[config.mk]
export PLATFORM = asap7
export DESIGN_NAME = instr_mem_responder
export DESIGN_NICKNAME = d
export VERILOG_FILES = /design/src/rtl/imem_pkg.sv /design/src/rtl/imem_array.sv /design/src/rtl/instr_mem_responder.sv
export SDC_FILE = /design/constraint.sdc
export NUM_CORES = 2
export LEC_CHECK = 0
export BUFFER_PORTS_ARGS = -buffer_cell BUFx4_ASAP7_75t_R
export CORE_MARGIN = 1.2
export CORE_UTILIZATION = 62
export CORNER = BC
export CTS_CLUSTER_DIAMETER = 30
export CTS_CLUSTER_SIZE = 24
export DETAILED_ROUTE_END_ITERATION = 7
export GPL_ROUTABILITY_DRIVEN = 0
export HOLD_SLACK_MARGIN = 15.0
export PLACE_DENSITY_LB_ADDON = 0.25
export SYNTH_ARGS = -nofsm -noshare
export SYNTH_HDL_FRONTEND = slang
export SYNTH_SLANG_ARGS = --single-unit
[constraint.sdc]
# times in ps, capacitances in fF
create_clock -name clock -period 370 [get_ports clock]
set_input_delay 18.5 -clock clock [delete_from_list [all_inputs] [get_ports clock]]
set_output_delay 18.5 -clock clock [all_outputs]
set_load 3 [all_outputs]
[src/rtl/imem_pkg.sv]
// Shared definitions for the instruction-memory responder and the fetch stage.
package imem_pkg;

    typedef enum logic [1:0] {
        IDLE = 2'd0,
        BUSY = 2'd1,
        RESP = 2'd2
    } imem_state_t;

    // The fetch stage's reset PC points at IMEM_BASE_ADDR, so keep these in sync.
    localparam logic [15:0] IMEM_BASE_ADDR = 16'h3000;
    localparam int          IMEM_DEPTH     = 256;
    localparam int          MAX_WAIT       = 15;
    localparam int          CNT_W          = 4;

endpackage

[src/rtl/imem_array.sv]
// Word storage: one synchronous preload write port, one synchronous read port
// whose register returns the pre-write contents when both hit the same word.
module imem_array #(
    parameter int DATA_W = 16,
    parameter int DEPTH  = 256,
    parameter int IDX_W  = 8
) (
    input  logic              clock,
    input  logic              reset,
    input  logic              wr_en,
    input  logic [IDX_W-1:0]  wr_idx,
    input  logic [DATA_W-1:0] wr_data,
    input  logic              rd_en,
    input  logic              rd_hit,
    input  logic [IDX_W-1:0]  rd_idx,
    output logic [DATA_W-1:0] rd_data
);

    logic [DATA_W-1:0] mem_r [DEPTH];
    logic [DATA_W-1:0] rd_data_r;

    // Preload write port; storage is deliberately left untouched by reset.
    always_ff @(posedge clock) begin
        if (wr_en) begin
            mem_r[wr_idx] <= wr_data;
        end
    end

    // Read register: a miss (out-of-range request) returns zero and holds until the next read.
    always_ff @(posedge clock or negedge reset) begin
        if (!reset) begin
            rd_data_r <= {DATA_W{1'b0}};
        end else if (rd_en) begin
            rd_data_r <= rd_hit ? mem_r[rd_idx] : {DATA_W{1'b0}};
        end
    end

    assign rd_data = rd_data_r;

endmodule

[src/rtl/instr_mem_responder.sv]
// Responder side of the fetch/instruction-memory handshake: accepts a PC,
// waits WAIT_STATES cycles, then pulses complete with the word (or an address error).
module instr_mem_responder
    import imem_pkg::*;
#(
    parameter int                ADDR_W      = 16,
    parameter int                DATA_W      = 16,
    parameter int                DEPTH       = IMEM_DEPTH,
    parameter logic [ADDR_W-1:0] BASE_ADDR   = ADDR_W'(IMEM_BASE_ADDR),
    parameter int                WAIT_STATES = 2
) (
    input  logic              clock,
    input  logic              reset,
    input  logic [ADDR_W-1:0] pc,
    input  logic              instrmem_rd,
    input  logic              load_en,
    input  logic [ADDR_W-1:0] load_addr,
    input  logic [DATA_W-1:0] load_data,
    output logic [DATA_W-1:0] dout,
    output logic              complete,
    output logic              addr_err
);

    localparam int                IDX_W     = (DEPTH > 1) ? $clog2(DEPTH) : 1;
    localparam int                AW1       = ADDR_W + 1;
    localparam logic [AW1-1:0]    DEPTH_EXT = AW1'(DEPTH);
    localparam logic [CNT_W-1:0]  WAIT_INIT = CNT_W'(WAIT_STATES);

    // Offset from BASE_ADDR wraps modulo 2^ADDR_W, so the lower bound is checked separately.
    function automatic logic addr_in_range(input logic [ADDR_W-1:0] addr);
        logic [ADDR_W-1:0] off;
        off = addr - BASE_ADDR;
        return (addr >= BASE_ADDR) && ({1'b0, off} < DEPTH_EXT);
    endfunction

    function automatic logic [IDX_W-1:0] addr_to_idx(input logic [ADDR_W-1:0] addr);
        logic [ADDR_W-1:0] off;
        off = addr - BASE_ADDR;
        return off[IDX_W-1:0];
    endfunction

    imem_state_t       state_r, state_nx_s;
    logic [CNT_W-1:0]  cnt_r, cnt_nx_s;
    logic [ADDR_W-1:0] req_addr_r, req_addr_nx_s;
    logic              complete_r, complete_nx_s;
    logic              addr_err_r, addr_err_nx_s;
    logic              req_s;
    logic              req_hit_s;
    logic              rd_en_s;
    logic              we_s;
    logic [DATA_W-1:0] rd_data_s;

    // Fetch floats the strobe when idle; a z must never look like a request.
    assign req_s     = (instrmem_rd === 1'b1);
    assign req_hit_s = addr_in_range(req_addr_r);
    assign we_s      = load_en && addr_in_range(load_addr);

    // Next-state, wait counter and response flag logic.
    always_comb begin
        state_nx_s    = state_r;
        cnt_nx_s      = cnt_r;
        req_addr_nx_s = req_addr_r;
        complete_nx_s = complete_r;
        addr_err_nx_s = addr_err_r;
        rd_en_s       = 1'b0;
        case (state_r)
            IDLE: begin
                if (req_s) begin
                    state_nx_s    = BUSY;
                    req_addr_nx_s = pc;
                    cnt_nx_s      = WAIT_INIT;
                end else begin
                    state_nx_s    = IDLE;
                end
            end
            BUSY: begin
                if (cnt_r != 4'd0) begin
                    cnt_nx_s      = cnt_r - 4'd1;
                end else begin
                    rd_en_s       = 1'b1;
                    complete_nx_s = 1'b1;
                    addr_err_nx_s = !req_hit_s;
                    state_nx_s    = RESP;
                end
            end
            RESP: begin
                complete_nx_s = 1'b0;
                addr_err_nx_s = 1'b0;
                if (req_s) begin
                    state_nx_s    = BUSY;
                    req_addr_nx_s = pc;
                    cnt_nx_s      = WAIT_INIT;
                end else begin
                    state_nx_s    = IDLE;
                end
            end
            default: begin
                state_nx_s    = IDLE;
                cnt_nx_s      = 4'd0;
                complete_nx_s = 1'b0;
                addr_err_nx_s = 1'b0;
            end
        endcase
    end

    // State and control registers; an asserted reset drops any pending request.
    always_ff @(posedge clock or negedge reset) begin
        if (!reset) begin
            state_r    <= IDLE;
            cnt_r      <= 4'd0;
            req_addr_r <= {ADDR_W{1'b0}};
            complete_r <= 1'b0;
            addr_err_r <= 1'b0;
        end else begin
            state_r    <= state_nx_s;
            cnt_r      <= cnt_nx_s;
            req_addr_r <= req_addr_nx_s;
            complete_r <= complete_nx_s;
            addr_err_r <= addr_err_nx_s;
        end
    end

    imem_array #(
        .DATA_W (DATA_W),
        .DEPTH  (DEPTH),
        .IDX_W  (IDX_W)
    ) u_array (
        .clock   (clock),
        .reset   (reset),
        .wr_en   (we_s),
        .wr_idx  (addr_to_idx(load_addr)),
        .wr_data (load_data),
        .rd_en   (rd_en_s),
        .rd_hit  (req_hit_s),
        .rd_idx  (addr_to_idx(req_addr_r)),
        .rd_data (rd_data_s)
    );

    assign dout     = rd_data_s;
    assign complete = complete_r;
    assign addr_err = addr_err_r;

endmodule

==> summary.md <==
| Metric | Value |
|---|---|
| Post-synthesis sequential area ratio | `0.437` |
| Sw power | `16.7 mW` |
| Pint | `roughly 32 mW` |
| Pwr per Cell Area | `16900 nW/um^2` |
| Async SR Flop Fraction | `0.00967` |
| Worst hold path type | `in -> reg` |
| Peak VDD IR | `7.92 mV` |
| First-pass GRT wire length | `102000 um` |
| Root buf cell | `BUFx16f` |
| 1st-iter DRT viols | `5296` |
| CTS tree | `done` |
| Critical path class | `reg -> reg` |
| First drt pass iteration count | `5` |
| Commonest non-fill, non-tap cells in the layout | `5011 x AO21x1, 4193 x NOR2x1, 4096 x DFFHQNx1, 1199 x OA211x2, 980 x NAND2x1` |
| Logic pwr share | `0.389` |
| Grt ovf | `0` |
| Seq pwr share | `0.348` |
| Reg2Reg Depth | `11` |
| Cell Count, Final, Fillers Out | `21700` |
| Die W | `between 60 and 70 um` |
| Critical path data required time | `471 ps` |
| Yosys warnings | `1` |
| GRT Overall Usage | `0.172` |
| Kind of end point of the critical path | `register` |
| Dpl hpwl | `46400 um` |
| Min-delay src | `load_data[15]` |
| WHS Path Cells | `7` |
| Leak | `1910 nW` |
| Final Hold Viols | `0` |
| Dpl cells | `roughly 21000` |
| Vias | `192000` |
| Flop-to-flop setup slack | `-7 ps` |
| Mapped Avg Cell Area | `between 0.1 and 0.15 um^2` |
| Period utilization | `1.02` |
| Wire length on M2 | `23900 um` |
| Startpoint types | `register` |
| Num ports | `70` |
| Final Max Slew Viols | `0` |
| M4 WL | `~11000 um` |
| CP max FO | `60` |
| NumNets Final | `approximately 21000` |
| Synth unique cells | `43` |
| Vias in the first global route | `162000` |
| Yosys reg bits | `4136` |
| Mapped cell area | `approximately 2800 um^2` |
| I/O Buffers | `just under 70` |
| Wire length per cell | `3.32 um` |
| Routed wl M3 | `between 30000 and 40000 um` |
| RR Startpoint | `req_addr_r[0]` |
| Die area | `4790 um^2` |
| Clk sinks | `4136` |
| RSZ-0062 raised after global routing | `yes` |
| Post-route setup slack | `-7.40 ps` |
| Place WS | `-6.14 ps` |
| DR DRC count | `0` |
| Maximum root-to-sink buffer count | `4` |
| Worst Hold End | `u_array.mem_r[60][15]` |
| Clock Power Share | `0.263` |
| Share of post-route cells with drive strength above 1 | `0.218` |
| ANT nets after route | `0` |
| Failing checks | `negative setup slack` |
| FP Rows | `246` |
| Vias per cell | `8.86` |
| Final core occ | `0.646` |
| Switching portion of total power | `0.345` |
| Fin area | `2860 um^2` |
| Status | `complete, but fails checks` |
| DP Area | `about 2800 um^2` |
| CTS Buf Count | `194` |
| Setup TNS | `-17.0 ps` |
| FF-to-FF End | `u_array.rd_data[14]` |
| Die Y-Extent | `roughly 69 um` |
| WL final | `between 70000 and 80000 um` |
| Maximum number of pins on one net before global-route repair | `79` |
| Core ar. | `4430 um^2` |
| Starting Density | `0.625` |
| Slew HR | `0.102` |
| CTS clk-pin slew, worst paths | `14 ps` |
| Final setup vio count | `7` |
| Area growth syn-to-layout | `3.46%` |
| Commonest non-fill, non-tap cell in the layout | `AO21x1` |
| Fmax achieved | `2.65 GHz` |
| Top FF cell, synth | `DFFHQNx1` |
| Max Cap Viol | `0` |
| H-tree depth | `4` |
| Worst-Skew Late Latency | `114 ps` |
| Slew at the pin with the worst max-slew slack | `~290 ps` |
| Final setup skew | `11.9 ps` |
| Synth Instances | `21400` |
| Ant diodes | `0` |
| Number of fill cells in the layout | `between 20000 and 25000` |
| Critical Path AT | `478 ps` |
| Fin crit period | `about 380 ps` |
-- stage by stage --
step / hold WS, ps / total power, mW
floorplan: 1.60 / 31.7
global placement: 33.5 / 35.7
detailed placement: 34.0 / 35.7
CTS: 15.1 / 48.0
global route: 27.4 / 49.2
finish: 32.4 / 48.5
-- repair_timing --
action                     4_1_cts  5_1_grt
hold buffers                   330        0
gates cloned                     0        0
hold endpoints to repair      4067        0
pin swaps                        0       10
setup endpoints to repair       14       12
setup buffers                    1        2
-- cells in the mapped netlist (all sizes together) (34+ instances only) --
master     number  area, um^2
DFFHQN       4096        1190
OA21           79        8.06
OR2           566        49.5
OA33           81        11.8
AO32           47        5.48
AOI211        381        66.7
BUF          2106         162
OAI22          40        5.83
OR4           198        20.2
AND3           91        7.96
INV           788        34.5
OA211        1199         140
AO221          75        10.9
AO21         5012         438
AOI21          34        3.97
AND2          793        70.2
NOR2         4314         384
OR3           124        10.8
NAND2         981        85.9
DFFASRHQN      40        15.2
OAI21         216        25.2
AO33           44        6.42
-- logic make-up (layout without fill, tap and decap cells) --
family | count (synthesis) | count (layout) | share of synthesized area
flip-flops | 4136 | 4136 | 0.437
AND/OR/NAND/NOR | 7101 | 7101 | 0.229
AO/OA/AOI/OAI | 7241 | 7241 | 0.263
buffers and inverters | 2894 | 2435 | 0.0710
XOR/XNOR | 1 | 1 | 0.0000579
other | 1 | 40 | 0.0000158
-- how the worst max path moves through the flow --
stage,startpoint,endpoint,depth (start not counted)
finish,req_addr_r[0],u_array.rd_data[14],11
global route,req_addr_r[0],u_array.rd_data[11],13
CTS,req_addr_r[0],u_array.rd_data[6],11
detailed placement,req_addr_r[1],u_array.rd_data[9],11
global placement,req_addr_r[1],u_array.rd_data[0],8
floorplan,req_addr_r[0],u_array.rd_data[12],11
-- per-layer routing --
| layer | vias up | global-route usage | part of all wire |
|---|---|---|---|
| M1 | 70600 | - | - |
| M2 | 106000 | 0.403 | 0.33 |
| M3 | 14700 | 0.351 | 0.48 |
| M4 | 1059 | 0.0570 | 0.16 |
| M5 | 48 | 0.0291 | 0.027 |
| M6 | 6 | 0.000668 | 0.0011 |
| M7 | - | 0.00102 | 0.00074 |
-- layout make-up --
class / instances / area, um^2 / share of cell area
inverters: 788 / 34.9 / 0.0122
clock buffers: 210 / 85.5 / 0.0298
tie cells: 40 / 1.75 / 0.000611
well taps: 740 / 21.6 / 0.00753
flip-flops and latches: 4136 / 1210 / 0.422
repair buffers: 1432 / 147 / 0.0513
multi-input cells: 14300 / 1360 / 0.476
clock inverters: 5 / 1.50 / 0.000524
-- state kept, by name (all words and copies together), names as in the netlist --
register,cells
addr_err,1
cnt_r,4
complete,1
req_addr_r,16
state_r,2
u_array.mem_r,4096
u_array.rd_data,16
-- critical path, cell delays in order, from the launching register on --
cell and delay [ps]:
DFFASRHQNx1 47, BUFx6f 21, INVx11 16, BUFx12f 23
BUFx24 20, OA211x2 36, AOI211x1 10, OA33x2 35
AND2x2 16, OA21x2 23, OR5x1 33, AO32x1 22
-- power by group through the flow --
stage / clock (mW) / combinational, mW / sequential, mW
after floorplan: 0 / 14.2 / 17.5
after global placement: 0 / 18.2 / 17.5
after detailed placement: 0 / 18.2 / 17.5
after CTS: 12.7 / 18.4 / 16.9
after global routing: 13.1 / 19.2 / 16.9
final: 12.7 / 18.9 / 16.9
No activity file was read; power rests on OpenSTA's default activity.
